==> config.mk <==
export PLATFORM = ihp-sg13g2
export DESIGN_NAME = lsu_queue
export DESIGN_NICKNAME = d
export VERILOG_FILES = /design/src/rtl/lsu_queue_pkg.sv /design/src/rtl/lsu_tag_fifo.sv /design/src/rtl/lsu_queue.sv
export SDC_FILE = /design/constraint.sdc
export NUM_CORES = 1
export LEC_CHECK = 0
export BUFFER_PORTS_ARGS = -buffer_cell sg13g2_buf_2
export CAP_MARGIN = 10
export CORE_MARGIN = 24
export CORE_UTILIZATION = 35
export DETAILED_ROUTE_END_ITERATION = 8
export SYNTH_ARGS = -nofsm -noshare
export SYNTH_HDL_FRONTEND = slang
export SYNTH_SLANG_ARGS = --single-unit
==> constraint.sdc <==
create_clock -name clk -period 1.17 [get_ports clk]
set_input_delay 0.1755 -clock clk [delete_from_list [all_inputs] [get_ports clk]]
set_output_delay 0.1755 -clock clk [all_outputs]
set_load 0.05 [all_outputs]
==> src/rtl/lsu_queue_pkg.sv <==
// Shared definitions for the load/store queue: default widths, the queue
// entry record and a constructor for freshly enqueued entries.
package lsu_queue_pkg;

  localparam int lsu_addr_width_c = 32;
  localparam int lsu_data_width_c = 32;
  localparam int lsu_depth_c      = 4;
  localparam int lsu_rd_width_c   = 5;

  typedef logic [lsu_addr_width_c-1:0] lsu_addr_t;
  typedef logic [lsu_data_width_c-1:0] lsu_data_t;
  typedef logic [lsu_rd_width_c-1:0]   lsu_rd_t;

  // byte_op carries the byte_not_word flag ("byte" is a reserved word)
  typedef struct packed {
    logic      wen;
    logic      byte_op;
    lsu_addr_t addr;
    lsu_data_t wdata;
    lsu_rd_t   rd;
    logic      issued;
  } lsu_entry_t;

  function automatic lsu_entry_t lsu_make_entry(input logic      wen,
                                                input logic      byte_op,
                                                input lsu_addr_t addr,
                                                input lsu_data_t wdata,
                                                input lsu_rd_t   rd);
    lsu_entry_t e;
    e.wen     = wen;
    e.byte_op = byte_op;
    e.addr    = addr;
    e.wdata   = wdata;
    e.rd      = rd;
    e.issued  = 1'b0;
    return e;
  endfunction

endpackage

==> src/rtl/lsu_tag_fifo.sv <==
// Entry storage with head (retire), issue and tail (enqueue) pointers.
// Entries between head and issue are in flight; issue to tail are waiting.
module lsu_tag_fifo
  import lsu_queue_pkg::*;
#(
  parameter int depth_p = lsu_depth_c
) (
  input  logic                       clk,
  input  logic                       reset,
  input  logic                       i_enq,
  input  lsu_entry_t                 i_enq_entry,
  input  logic                       i_issue,
  input  logic                       i_retire,
  output logic                       o_full,
  output logic [$clog2(depth_p):0]   o_count,
  output logic                       o_iss_valid,
  output logic                       o_iss_wen,
  output logic                       o_iss_byte,
  output lsu_addr_t                  o_iss_addr,
  output lsu_data_t                  o_iss_wdata,
  output logic                       o_head_issued,
  output logic                       o_head_wen,
  output lsu_rd_t                    o_head_rd
);

  localparam int ptr_w_lp = $clog2(depth_p);
  localparam int cnt_w_lp = ptr_w_lp + 1;
  localparam logic [ptr_w_lp-1:0] ptr_one_lp = ptr_w_lp'(1);
  localparam logic [cnt_w_lp-1:0] cnt_one_lp = cnt_w_lp'(1);
  localparam logic [cnt_w_lp-1:0] cnt_max_lp = cnt_w_lp'(depth_p);

  lsu_entry_t            r_mem [depth_p];
  logic [ptr_w_lp-1:0]   r_head;
  logic [ptr_w_lp-1:0]   r_tail;
  logic [ptr_w_lp-1:0]   r_iss;
  logic [cnt_w_lp-1:0]   r_count;
  logic                  w_iss_occupied;

  // pointer and occupancy bookkeeping; depth is a power of 2 so wrap is free
  always_ff @(posedge clk) begin
    if (!reset) begin
      r_head  <= '0;
      r_tail  <= '0;
      r_iss   <= '0;
      r_count <= '0;
    end else begin
      if (i_enq)    r_tail <= r_tail + ptr_one_lp;
      if (i_issue)  r_iss  <= r_iss + ptr_one_lp;
      if (i_retire) r_head <= r_head + ptr_one_lp;
      case ({i_enq, i_retire})
        2'b10:   r_count <= r_count + cnt_one_lp;
        2'b01:   r_count <= r_count - cnt_one_lp;
        default: r_count <= r_count;
      endcase
    end
  end

  // entry payloads; only the issued flags need a defined reset value
  always_ff @(posedge clk) begin
    if (!reset) begin
      for (int i = 0; i < depth_p; i++) r_mem[i].issued <= 1'b0;
    end else begin
      if (i_enq)   r_mem[r_tail]       <= i_enq_entry;
      if (i_issue) r_mem[r_iss].issued <= 1'b1;
    end
  end

  assign o_full         = (r_count == cnt_max_lp);
  assign o_count        = r_count;
  assign w_iss_occupied = (r_iss != r_tail) | o_full;
  assign o_iss_valid    = w_iss_occupied & ~r_mem[r_iss].issued;
  assign o_iss_wen      = r_mem[r_iss].wen;
  assign o_iss_byte     = r_mem[r_iss].byte_op;
  assign o_iss_addr     = r_mem[r_iss].addr;
  assign o_iss_wdata    = r_mem[r_iss].wdata;
  assign o_head_issued  = (r_count != '0) & r_mem[r_head].issued;
  assign o_head_wen     = r_mem[r_head].wen;
  assign o_head_rd      = r_mem[r_head].rd;

endmodule

==> src/rtl/lsu_queue.sv <==
// In-order load/store queue: accepts LD/ST requests, issues them to data
// memory one at a time, and retires them in order as responses arrive.
module lsu_queue
  import lsu_queue_pkg::*;
#(
  parameter int addr_width_p = lsu_addr_width_c,
  parameter int data_width_p = lsu_data_width_c,
  parameter int depth_p      = lsu_depth_c,
  parameter int rd_width_p   = lsu_rd_width_c
) (
  input  logic                     clk,
  input  logic                     reset,
  input  logic                     req_valid_i,
  input  logic                     req_wen_i,
  input  logic                     req_byte_i,
  input  logic [addr_width_p-1:0]  req_addr_i,
  input  logic [data_width_p-1:0]  req_wdata_i,
  input  logic [rd_width_p-1:0]    req_rd_i,
  output logic                     req_ready_o,
  output logic                     mem_valid_o,
  output logic                     mem_wen_o,
  output logic                     mem_byte_o,
  output logic [addr_width_p-1:0]  mem_addr_o,
  output logic [data_width_p-1:0]  mem_wdata_o,
  input  logic                     mem_yumi_i,
  input  logic                     mem_rvalid_i,
  input  logic [data_width_p-1:0]  mem_rdata_i,
  output logic                     mem_yumi_o,
  output logic                     resp_valid_o,
  output logic                     resp_is_load_o,
  output logic [rd_width_p-1:0]    resp_rd_o,
  output logic [data_width_p-1:0]  resp_data_o,
  input  logic                     resp_yumi_i,
  output logic [$clog2(depth_p):0] count_o,
  output logic                     busy_o,
  output logic                     error_o
);

  logic       w_full;
  logic       w_enq;
  logic       w_issue;
  logic       w_retire;
  logic       w_iss_valid;
  logic       w_iss_wen;
  logic       w_iss_byte;
  lsu_addr_t  w_iss_addr;
  lsu_data_t  w_iss_wdata;
  logic       w_head_issued;
  logic       w_head_wen;
  lsu_rd_t    w_head_rd;
  lsu_entry_t w_enq_entry;
  logic       r_error;

  assign w_enq_entry = lsu_make_entry(req_wen_i, req_byte_i, lsu_addr_t'(req_addr_i),
                                      lsu_data_t'(req_wdata_i), lsu_rd_t'(req_rd_i));

  lsu_tag_fifo #(.depth_p(depth_p)) u_fifo (
    .clk           (clk),
    .reset         (reset),
    .i_enq         (w_enq),
    .i_enq_entry   (w_enq_entry),
    .i_issue       (w_issue),
    .i_retire      (w_retire),
    .o_full        (w_full),
    .o_count       (count_o),
    .o_iss_valid   (w_iss_valid),
    .o_iss_wen     (w_iss_wen),
    .o_iss_byte    (w_iss_byte),
    .o_iss_addr    (w_iss_addr),
    .o_iss_wdata   (w_iss_wdata),
    .o_head_issued (w_head_issued),
    .o_head_wen    (w_head_wen),
    .o_head_rd     (w_head_rd)
  );

  // ready depends only on registered occupancy, never on a same-cycle retire
  assign req_ready_o  = ~w_full;
  assign w_enq        = req_valid_i & ~w_full;
  assign mem_valid_o  = w_iss_valid;
  assign w_issue      = w_iss_valid & mem_yumi_i;
  assign resp_valid_o = mem_rvalid_i & w_head_issued;
  assign w_retire     = resp_valid_o & resp_yumi_i;
  assign mem_yumi_o   = w_retire;
  assign resp_data_o  = mem_rdata_i;
  assign busy_o       = (count_o != '0);
  assign error_o      = r_error;

  // memory request fields, held at zero when nothing is presentable
  always_comb begin
    mem_wen_o   = 1'b0;
    mem_byte_o  = 1'b0;
    mem_addr_o  = '0;
    mem_wdata_o = '0;
    if (w_iss_valid) begin
      mem_wen_o   = w_iss_wen;
      mem_byte_o  = w_iss_byte;
      mem_addr_o  = w_iss_addr[addr_width_p-1:0];
      mem_wdata_o = w_iss_wdata[data_width_p-1:0];
    end else begin
      mem_wen_o   = 1'b0;
      mem_byte_o  = 1'b0;
    end
  end

  // response tag fields for the head entry
  always_comb begin
    resp_is_load_o = 1'b0;
    resp_rd_o      = '0;
    if (resp_valid_o) begin
      resp_is_load_o = ~w_head_wen;
      resp_rd_o      = w_head_rd[rd_width_p-1:0];
    end else begin
      resp_is_load_o = 1'b0;
    end
  end

  // a response with nothing in flight is a sticky protocol error
  always_ff @(posedge clk) begin
    if (!reset) begin
      r_error <= 1'b0;
    end else if (mem_rvalid_i & ~w_head_issued) begin
      r_error <= 1'b1;
    end else begin
      r_error <= r_error;
    end
  end

endmodule

# == Yosys cells after proc, flatten, opt, wreduce, memory -nomap -nowiden ==
# Memory sizes are Yosys's and may differ from the RTL's. A register that Yosys moved wholly into a read port is not among the register bits.
# Index checks and enable logic that the tools add are counted.
# word_totals
reg_bits,10
mem_bits_rw,288
output_inout_bits,113
memories,1
# op_classes
add_sub_neg,5
eq_ne,4
n_mux,24
bitwise_logic,12
reduce_logical,4
# memory_table
name,words,width,read_ports,rd_ports_with_merged_regs,write_ports,line_no,text
u_fifo.r_mem,4,72,2,2,4,lsu_tag_fifo.sv:32,lsu_entry_t r_mem [depth_p];
# ops
operator,count
72-bit two-way mux,2
72-bit OR reduction,2
32-bit two-way mux,2
2-bit two-way mux,8
1-bit two-way mux,10
1-bit bitwise AND,7
2-bit by 1-bit adder with 2-bit output (second input constant),3
3-bit one-hot mux with 2 select lines,1
5-bit two-way mux,1
1-bit NOT,4
3-bit by 1-bit adder with 3-bit output (second input constant),1
3-bit equality test (second input constant),1
3-bit nonzero test,1
3-bit by 1-bit subtractor with 3-bit output (second input constant),1
2-bit by 1-bit equality test with 1-bit output (second input constant),1
2-bit equality test (second input constant),1
2-bit != test,1
2-bit nonzero test,1
1-bit OR,1

# == Depth between registers and ports, before layout ==
# Gate-level depths: netlist of run 1.
# logic_depth
depth_word,9
ltp_mapped,9
ltp_nobuf,5

# == Modules after synthesis ==
# A second synthesis of run 1 with hierarchy kept.
# hier_totals
cells_unflattened,1154
hier_area_um2,26985.5
# by_module_without_submodules
mod,n_inst,cells_each,area_per_inst_um2
lsu_tag_fifo,1,1028,25641.1
lsu_queue,1,126,1344.5

# == Worst setup path after synthesis of run 1 ==
# Ideal clock, no wire load.
# synth_timing
kind,reg-to-output
start,"reg u_fifo.r_count[0], in the netlist u_fifo.o_count[0]"
end,out resp_rd_o[0]
arrival_time_ns,1.372
required_ns,0.995
slack_ns,-0.377
path_stages_with_launch,7
cell_sequence,dfrbpq_1 > buf_8 > or3_1 > and2_1 > buf_2 > nand2_1 > nor2b_1
# synth_via
elab_chain_len,4
# synth_lines
element,line_no,text
start: declaration,lsu_tag_fifo.sv:36,logic [cnt_w_lp-1:0] r_count;
start signal: assignment,lsu_tag_fifo.sv:51,2'b10: r_count <= r_count + cnt_one_lp;
start signal: assignment,lsu_tag_fifo.sv:52,2'b01: r_count <= r_count - cnt_one_lp;
start signal: assignment,lsu_tag_fifo.sv:53,default: r_count <= r_count;
3-bit nonzero test,--,
named net busy_o,lsu_queue.sv:35,"output logic busy_o,"
1-bit bitwise AND,lsu_tag_fifo.sv:76,assign o_head_issued = (r_count != '0) & r_mem[r_head].issued;
1-bit bitwise AND,lsu_queue.sv:81,assign resp_valid_o = mem_rvalid_i & w_head_issued;
5-bit two-way mux,lsu_queue.sv:109,if (resp_valid_o) begin
end: declaration,lsu_queue.sv:31,"output logic [rd_width_p-1:0] resp_rd_o,"
# The timed path passes the listed nets, and every way through them passes these cells.

==> results of run 1 <==
## metal layers
metal | wire length, µm | vias up
Metal1 | - | 4464
Metal2 | 25200 | 3704
Metal3 | 22100 | 39
Metal4 | 120 | 0
Metal5 | 0 | -
## worst paths after layout
kind,end,depth (start not counted)
worst max register to register,u_fifo.r_mem[3][0],19
worst min-delay path,u_fifo.r_mem[2][1],2
worst max-delay path,u_fifo.r_mem[3][0],19
worst min register to register,error_o,2
## flip-flops by register name, indices dropped and copies added, names as in the netlist, named ones only
signal          count
u_fifo.r_head       2
u_fifo.r_mem      288
u_fifo.o_count      3
u_fifo.r_iss        2
error_o             1
u_fifo.r_tail       2
## what timing repair did
item / 4_1_cts / 5_1_grt
hold buffers: 0 / 0
pin swaps: 9 / 21
setup buffers: 35 / 19
endpoints found under the setup margin: 364 / 374
gates resized for setup: 207 / 74
## power groups by stage
stage               sequential (mW)  clock [mW]  combinational, mW
detailed placement             18.9           0               7.43
global placement               18.9           0               7.38
global route                   19.0        9.08               9.52
CTS                            18.8        8.69               8.77
finish                         18.8        8.58               8.96
floorplan                      18.5           0               5.70
## cells by family after synthesis
| kind of cell | after synthesis | synth area share [%] |
|---|---|---|
| AOI/OAI and AO/OA | 14 | 0.557 |
| xor gates and xnor gates | 8 | 0.451 |
| buffers and inverters | 106 | 6.34 |
| DFF | 302 | 57.5 |
| muxes | 358 | 31.0 |
| other | 1 | 0.0282 |
| and+or+nand+nor | 119 | 4.18 |
## synthesized netlist by cell type
master    count
and3_1        1
inv_1         8
dfrbpq_1    302
nand4_1       1
nand3b_1      1
buf_16       14
nand2b_1      3
or2_1         1
buf_1        48
nor2_2        2
buf_4         3
tiehi         1
nor3_1        3
mux4_1       74
nor2_1       13
a21oi_1       3
buf_2        15
nor4_1        3
nand3_1       5
mux2_1      284
xnor2_1       4
nand2_1       8
and2_1       68
nor2b_1       6
and3_2        1
xor2_1        4
or3_1         2
nand2b_2      1
o21ai_1       7
a221oi_1      1
buf_8        18
a21o_1        3
## metrics by stage
stage          TNS (ps)  hold WS (ps)  cells  instance area (µm²)  util, %
3_3_place_gp     -45320           281   1403                30100     41.4
2_1_floorplan    -30040           283   1209                28200        -
3_5_place_dp     -45050           284   1403                30100     41.4
4_1_cts          -64360          24.0   1488                34300     47.2
5_1_grt          -95130          20.3   1499                35200     48.5
6_report         -65770          67.9   1499                35200     48.5
## layout make-up
type / count / area [µm²]
Clock inverter: 1 / 7.26
Sequential cell: 302 / 14800
Timing Repair Buffer: 338 / 6640
Tie cell: 302 / 2190
Multi-Input combinational cell: 499 / 9500
Clock buffer: 49 / 2030
Inverter: 8 / 58.1
Fill cell: 3794 / 37400
==> run_results.csv, run 1 <==
group,metric,value,unit
run_status,status,"finished with violations",
run_status,violations,"negative setup slack",
drt,drt_wl_total,47300,µm
floorplanning,num_rows,71,
setup_path,end_kind,"flip-flop",
global_routing,grt_max_degree,9,
logic_synthesis,synth_area_per_cell,28.3,µm²
floorplanning,die_y,319,µm
timing,fin_crit,1590,ps
clocking,root_buffer,"buf_8",
floorplanning,num_tap_cells,0,
timing,rsz0062_at_grt,"true",
setup_path,required,1360,ps
setup_path,crit_buf_inv,16,
global_routing,use_metal2,14.0,%
timing,drv_fanout,0,
setup_path,max_stage_delay,190,ps
floorplanning,die_w,319,µm
setup_path,path_max_fanout,2,
floorplanning,initial_core_util,35.4,%
timing,tightest_slew,241,ps
setup_path,startpoint_type,"flip-flop",
layout,antenna_cells,0,
clocking,cts_tree,"done",
clocking,clk_pin_slew,30,ps
logic_synthesis,yosysTopAreaCell,"dfrbpq_1",
timing,fin_ws,-419,ps
clocking,clockBufferDepth,3,
min_path,min_from,"req_rd_i[0]",
layout,final_cell_mix,"302 x tiehi, 294 x dfrbpq_1, 284 x mux2_1, 105 x buf_2, 104 x buf_8",
global_routing,grt.total_usage,6.01,%
global_routing,overflow,0,
drt,drtIter0Drc,263,
global_routing,busiest_layer,"Metal2",
global_routing,grt_pass1_wl,70800,µm
global_routing,gr-usage-metal3,10.4,%
layout,drive_gt1_share,28.8,%
floorplanning,io_pins,222,
place,post-place-ws,-211,ps
place,dp_hpwl,34900,µm
global_routing,metal4_usage,0.0290,%
clocking,clk_latency,320,ps
power_and_ir_drop,swShare,20.9,%
timing,fin_worst_skew,10.4,ps
setup_path,path_class,"reg -> reg",
timing,fmax,629,MHz
power_and_ir_drop,p_total,36.3,mW
min_path,holdCritPathClass,"in -> reg",
power_and_ir_drop,seqPwrFrac,51.7,%
timing,slew_headroom,90.4,%
drt,dr.pass1.iters,4,
setup_path,crit_path_start,"u_fifo.r_mem[3][0]",
floorplanning,core,72700,µm²
job,cap_violations,0,
global_routing,grt_pass1_vias,9388,
place,port_buffers,157,
drt,drcViolationCount,0,
power_and_ir_drop,pwr-share-clk,23.6,%
power_and_ir_drop,ir_worst_vdd,0.00955,V
drt,route.vias.total,8207,
power_and_ir_drop,power_density,1030,nW/µm²
timing,hold_viol,0,
global_routing,antenna_found_initial,0,
drt,ant_nets,0,
clocking,clock-sinks,302,
logic_synthesis,syn_inst,908,
timing,setup_violations,367,
power_and_ir_drop,pwr-share-comb,24.7,%
logic_synthesis,syn_area,25700,µm²
place,place_congestion,0.510,
setup_path,r2r-start,"u_fifo.r_mem[3][0]",
setup_path,crit_chain,"buf_2 -> buf_1 -> buf_1 -> buf_1 -> buf_1 -> buf_1 -> buf_1 -> buf_2 -> buf_2 -> buf_2 -> buf_2 -> buf_2 -> buf_1 -> buf_1 -> buf_1 -> buf_1 -> nand2_1 -> a21o_1 -> o21ai_1",
drt,wl_per_cell,31.6,µm
clocking,cts_buffers,47,
logic_synthesis,yosysSeqAreaShare,57.5,%
timing,timing.final.crit_share,136,%
timing,maxSlewViolCount,0,
layout,synthToLayoutAreaGrowth,36.9,%
logic_synthesis,synth_cell_types,32,
floorplanning,die_area,102000,µm²
power_and_ir_drop,p_leak,2710,nW
drt,viasPerCell,5.47,
setup_path,crit_arrival,1780,ps
layout,fin_nets,1607,
setup_path,ff2ff_setup_slack,-420,ps
setup_path,critPathMostFrequentCell,"buf_1",
logic_synthesis,synth_warnings,1,
logic_synthesis,synth-seq-cells,302,
layout,final_common_cell,"tiehi",
logic_synthesis,synth_top_area_share,57.5,%
setup_path,critPathSlowestCell,"dfrbpq_2",
power_and_ir_drop,internal_power,28.8,mW
logic_synthesis,synth.area.top_cells,"dfrbpq_1 57%, mux2_1 20%, mux4_1 11%",
power_and_ir_drop,power.switching,7.59,mW
setup_path,path_delay_family,"buffers and inverters",
clocking,htree_levels,3,
Note: power is estimated with default switching activity, not from simulation.
==> run 2: changes to the inputs <==
--- a/config.mk
+++ b/config.mk
@@ -5,6 +5,7 @@
 export SDC_FILE = /design/constraint.sdc
 export NUM_CORES = 1
 export LEC_CHECK = 0
+export ABC_AREA = 1
 export BUFFER_PORTS_ARGS = -buffer_cell sg13g2_buf_2
 export CAP_MARGIN = 10
 export CORE_MARGIN = 24
==> run_results.csv, run 2 <==
group,metric,value,unit
run_status,status,"finished with violations",
run_status,violations,"negative setup slack",
job,cap_violations,0,
timing,maxSlewViolCount,0,
layout,drive_gt1_share,34.4,%
clocking,cts_tree,"done",
global_routing,grt_pass1_wl,88500,µm
logic_synthesis,syn_area,26600,µm²
layout,synthToLayoutAreaGrowth,58.3,%
timing,fin_crit,1570,ps
logic_synthesis,syn_inst,1707,
global_routing,grt_max_degree,9,
floorplanning,initial_core_util,35.5,%
floorplanning,die_area,105000,µm²
place,place_congestion,0.510,
clocking,clk_pin_slew,30,ps
logic_synthesis,yosysTopAreaCell,"dfrbpq_1",
setup_path,end_kind,"primary output",
place,port_buffers,157,
timing,fmax,635,MHz
floorplanning,die_y,324,µm
timing,drv_fanout,0,
timing,tightest_slew,242,ps
power_and_ir_drop,ir_worst_vdd,0.0214,V
timing,fin_ws,-404,ps
setup_path,startpoint_type,"flip-flop",
drt,viasPerCell,5.34,
timing,timing.final.crit_share,135,%
drt,wl_per_cell,25.2,µm
timing,setup_violations,368,
layout,fin_area,42100,µm²
clocking,clock-sinks,302,
place,dp_hpwl,43500,µm
setup_path,crit_arrival,1400,ps
clocking,cts_buffers,47,
layout,final_cell_mix,"302 x tiehi, 297 x dfrbpq_1, 292 x o21ai_1, 171 x buf_16, 156 x buf_8",
timing,fin_setup_tns,-39570,ps
logic_synthesis,yosysSeqAreaShare,55.6,%
clocking,clk_latency,320,ps
logic_synthesis,synth_area_per_cell,15.6,µm²
drt,ant_nets,0,
clocking,clockBufferDepth,3,
timing,whs,70.2,ps
power_and_ir_drop,power_density,958,nW/µm²
floorplanning,num_rows,72,
layout,regMostFlops,"u_fifo.r_mem",
power_and_ir_drop,p_leak,2500,nW
drt,drt_wl_total,60300,µm
timing,fin_worst_skew,8.77,ps
clocking,root_buffer,"buf_8",
global_routing,overflow,0,
layout,final_common_cell,"tiehi",
layout,nFillCells,3837,
layout,antenna_cells,0,
drt,drtIter0Drc,583,
logic_synthesis,synth.area.top_cells,"dfrbpq_1 56%, o21ai_1 10%, a21oi_1 7.6%",
setup_path,path_class,"reg -> out",
drt,drcViolationCount,0,
logic_synthesis,synth_warnings,1,
layout,fin_nets,2501,
layout,largest_reg_flops,288,
floorplanning,num_tap_cells,0,
min_path,holdCritPathClass,"in -> reg",
floorplanning,io_pins,222,
logic_synthesis,synth_ff_type,"dfrbpq_1",
timing,rsz0062_at_grt,"true",
global_routing,grt.total_usage,7.10,%
timing,slew_headroom,90.3,%
global_routing,antenna_found_initial,0,
logic_synthesis,synth_cell_types,26,
logic_synthesis,synth_top_area_share,55.6,%
place,post_dp_cell_area,33200,µm²
clocking,htree_levels,3,
setup_path,path_max_fanout,8,
logic_synthesis,synth-seq-cells,302,
logic_synthesis,synth_common_cells,"302 x dfrbpq_1, 292 x o21ai_1, 238 x nand2_1",
drt,route.vias.total,12771,
drt,dr.pass1.iters,4,
place,dp.cells,2283,
global_routing,grt_pass1_vias,13196,
setup_path,required,990,ps
floorplanning,die_w,324,µm
floorplanning,core,75000,µm²
layout,stdcell_count,2393,
logic_synthesis,yosysMostFrequentCell,"dfrbpq_1",
timing,hold_viol,0,
## run 2: cell types whose count changed in the layout (fill, tap and decap cells not counted), sizes merged, moves of 62 or more
cell and change:
nand2 +240, nor2 +62, mux2 -284, o21ai +285
buf +154, nand3 +78, inv +154, and2 -68
mux4 -74, a21oi +219, nand2b +140
## run 2: layout make-up
type	instances	area, µm²	area share, %
clock buffer	49	2030	4.81
clock inverter	1	7.26	0.0172
inverter	162	947	2.25
multi-input combinational	1084	10800	25.6
sequential	302	14800	35.1
tie	302	2190	5.20
timing repair buffer	493	11400	26.9
## run 2: metrics by stage
step / worst slack, ps / util (%) / total power [mW]
finish: -404 / 56.2 / 40.3
global route: -537 / 56.2 / 42.0
CTS: -396 / 51.9 / 39.1
detailed placement: -266 / 44.3 / 28.4
global placement: -62.8 / 44.3 / 28.2
floorplan: -190 / - / 25.3
## run 2: worst paths after layout
| path | to | from | cells past startpoint | slack (ps) |
|---|---|---|---|---|
| setup / recovery | mem_addr_o[30] | flip-flop | 7 | -400 |
| hold / removal | u_fifo.o_count[2] | reset | 3 | 70 |
| setup reg to reg | u_fifo.o_count[1] | flip-flop | 15 | -220 |
| hold reg to reg | u_fifo.r_mem[0][31] | u_fifo.r_mem[0][31] | 2 | 280 |
## run 2: where the power goes
part           internal (mW)  total (mW)  switching (mW)
logic                   6.56        13.4            6.84
registers               17.4        18.4            1.00
clock network           5.52        8.59            3.07
total                   29.4        40.3            10.9
## run 2: logic make-up (layout without fill, tap and decap cells)
logic type             Yosys count  after routing  share of synthesized area, %
AO/OA/AOI/OAI                  516            516                          17.6
XOR/XNOR                         4              4                         0.218
AND/OR/NAND/NOR                564            564                          17.2
other                            1            302                        0.0273
flip-flops                     302            302                          55.6
buffers and inverters          320            705                          9.32
## run 2: critical path, cell delays in order (launching register included)
cell and delay (ps):
dfrbpq_2 210, inv_4 40, buf_1 80, buf_8 100, buf_1 150, o21ai_1 250
a21oi_2 130, buf_8 110
## run 2: metal layers
layer | vias up | GRT usage (%) | wire length [µm]
Metal1 | 6854 | - | -
Metal2 | 5753 | 17.3 | 33600
Metal3 | 164 | 11.6 | 25900
Metal4 | 0 | 0.0692 | 898
Metal5 | - | 0 | 0
## run 2: timing repair
action,CTS,global route
hold buffers,1,0
pin swaps,12,10
resized for setup,355,318
hold endpoints to repair,1,0
setup buffers,33,28
endpoints found under the setup margin,241,377
==> run 3: changes to the inputs <==
--- a/config.mk
+++ b/config.mk
@@ -8,9 +8,11 @@
 export ABC_AREA = 1
 export BUFFER_PORTS_ARGS = -buffer_cell sg13g2_buf_2
 export CAP_MARGIN = 10
-export CORE_MARGIN = 24
+export CORE_MARGIN = 20
 export CORE_UTILIZATION = 35
+export CTS_BUF_LIST = sg13g2_buf_4 sg13g2_buf_8
 export DETAILED_ROUTE_END_ITERATION = 8
+export SETUP_SLACK_MARGIN = 0.2
 export SYNTH_ARGS = -nofsm -noshare
 export SYNTH_HDL_FRONTEND = slang
 export SYNTH_SLANG_ARGS = --single-unit
==> run_results.csv, run 3 (synthesis results as in run 2) <==
group,metric,value,unit
run_status,status,"finished with violations",
run_status,violations,"negative setup slack",
floorplanning,initial_core_util,35.5,%
layout,fin_area,40100,µm²
power_and_ir_drop,p_leak,2560,nW
place,place_congestion,0.507,
place,dp_hpwl,42300,µm
layout,fin_nets,2496,
global_routing,grt_pass1_wl,89000,µm
global_routing,overflow,0,
layout,drive_gt1_share,32.5,%
timing,fmax,667,MHz
setup_path,path_max_fanout,8,
power_and_ir_drop,power_density,917,nW/µm²
setup_path,crit_buf_inv,5,
setup_path,critPathSlowestCell,"dfrbpq_2",
clocking,ctsHoldBuffers,0,
setup_path,crit_arrival,1320,ps
clocking,clk_latency,300,ps
timing,maxSlewViolCount,0,
drt,drcViolationCount,0,
floorplanning,num_rows,72,
place,port_buffers,157,
clocking,clk_pin_slew,30,ps
layout,multi_input_area,10600,µm²
timing,fin_crit,1500,ps
drt,route.vias.total,12698,
drt,drt_wl_total,57300,µm
timing,drv_fanout,0,
timing,timing.final.crit_share,128,%
timing,tightest_slew,181,ps
floorplanning,die_w,316,µm
layout,largest_reg_flops,288,
drt,viasPerCell,5.32,
clocking,cts_tree,"done",
setup_path,r2r-end,"u_fifo.o_count[2]",
power_and_ir_drop,ir_worst_vdd,0.0271,V
clocking,htree_levels,3,
timing,rsz0062_at_grt,"true",
timing,setup_violations,376,
setup_path,path_class,"reg -> out",
place,post_dp_cell_area,32800,µm²
setup_path,startpoint_type,"flip-flop",
timing,hold_viol,0,
min_path,holdPathStages,3,
setup_path,required,990,ps
timing,slew_headroom,92.8,%
timing,whs,62.4,ps
floorplanning,die_area,99700,µm²
global_routing,grt.total_usage,7.45,%
setup_path,ff2ff_path_depth,16,
global_routing,grt_max_degree,9,
global_routing,antenna_found_initial,0,
floorplanning,io_pins,222,
setup_path,crit_chain,"inv_4 -> nand2_2 -> o21ai_1 -> a22oi_1 -> nand2_2 -> buf_8 -> buf_16 -> buf_1 -> a21oi_2 -> buf_8",
drt,ant_nets,0,
layout,ff_latch_area,14800,µm²
setup_path,path_delay_family,"buffers and inverters",
timing,fin_ws,-330,ps
drt,drtIter0Drc,481,
layout,regMostFlops,"u_fifo.r_mem",
min_path,min_from,"req_wen_i",
timing,fin_worst_skew,9.91,ps
clocking,root_buffer,"buf_8",
layout,final_cell_mix,"302 x tiehi, 295 x dfrbpq_1, 292 x o21ai_1, 193 x buf_8, 155 x nand2_1",
clocking,cts_buffers,47,
clocking,clock-sinks,302,
floorplanning,num_tap_cells,0,
power_and_ir_drop,p_total,36.8,mW
layout,synthToLayoutAreaGrowth,50.8,%
setup_path,ff2ff_setup_slack,-270,ps
setup_path,end_kind,"primary output",
layout,final_common_cell,"tiehi",
job,cap_violations,0,
min_path,holdPathEnd,"u_fifo.r_mem[1][71]",
layout,antenna_cells,0,
setup_path,max_stage_delay,210,ps
layout,nFillCells,4045,
min_path,holdCritPathClass,"in -> reg",
drt,wl_per_cell,24.0,µm
layout,utilization,53.5,%
floorplanning,die_y,316,µm
global_routing,grt_pass1_vias,13274,
place,post-place-ws,-248,ps
clocking,clockBufferDepth,3,
drt,dr.pass1.iters,5,
floorplanning,core,75000,µm²
run 3: cell count changes in the layout (fill, tap and decap cells not counted), moves of 2 or more:
cell      delta
buf_8       +37
inv_4        +2
a21oi_1      +2
buf_2       +14
dfrbpq_2     +2
nand2_2     -37
a21oi_2      -2
dfrbpq_1     -2
nand2_1     +37
buf_1        +2
buf_4        +8
buf_16      -65
run 3: metal layers:
metal | vias to the layer above | GRT usage, % | wire, µm | part of all wire [%]
Metal5 | - | 0 | 0 | 0
Metal2 | 5665 | 18.6 | 31900 | 56
Metal3 | 179 | 11.8 | 24500 | 43
Metal4 | 0 | 0.0728 | 983 | 1.7
Metal1 | 6854 | - | - | -
run 3: worst max-delay path by stage:
stage | from | to | slack, ps | cells after the start
detailed placement | flip-flop | mem_wdata_o[6] | -250 | 7
CTS | flip-flop | mem_wdata_o[15] | -360 | 10
floorplan | u_fifo.o_count[0] | u_fifo.o_count[2] | -190 | 9
global placement | flip-flop | mem_addr_o[20] | -120 | 7
global route | flip-flop | mem_wdata_o[12] | -470 | 10
finish | flip-flop | mem_wdata_o[12] | -330 | 10
run 3: area by class of cell:
cell class | instances | area share, %
Timing Repair Buffer | 488 | 25.9
Clock inverter | 1 | 0.0181
Clock buffer | 49 | 2.88
Tie cell | 302 | 5.46
Sequential cell | 302 | 36.9
Multi-Input combinational cell | 1084 | 26.5
Inverter | 162 | 2.36
run 3: report_power, final:
group	switching [mW]	internal (mW)	total, mW
Combinational	6.63	6.11	12.7
Sequential	0.984	17.3	18.3
Clock	2.64	3.09	5.73
run 3: stage by stage:
stage,std cells,setup TNS [ps]
final,2388,-58340
after global routing,2388,-98890
after CTS,2374,-53680
after detailed placement,2271,-12200
after global placement,2269,-8920
after floorplan,2008,-30480
run 3: repair_timing:
action	in CTS	in global routing
setup endpoints to repair	379	382
pin swaps	33	9
setup buffers	53	14
gates resized for setup	577	47
run 3: tightest hold or removal path, cell delays in order:
cell,delay (ps)
buf_2,80
nand2_2,40
o21ai_1,40
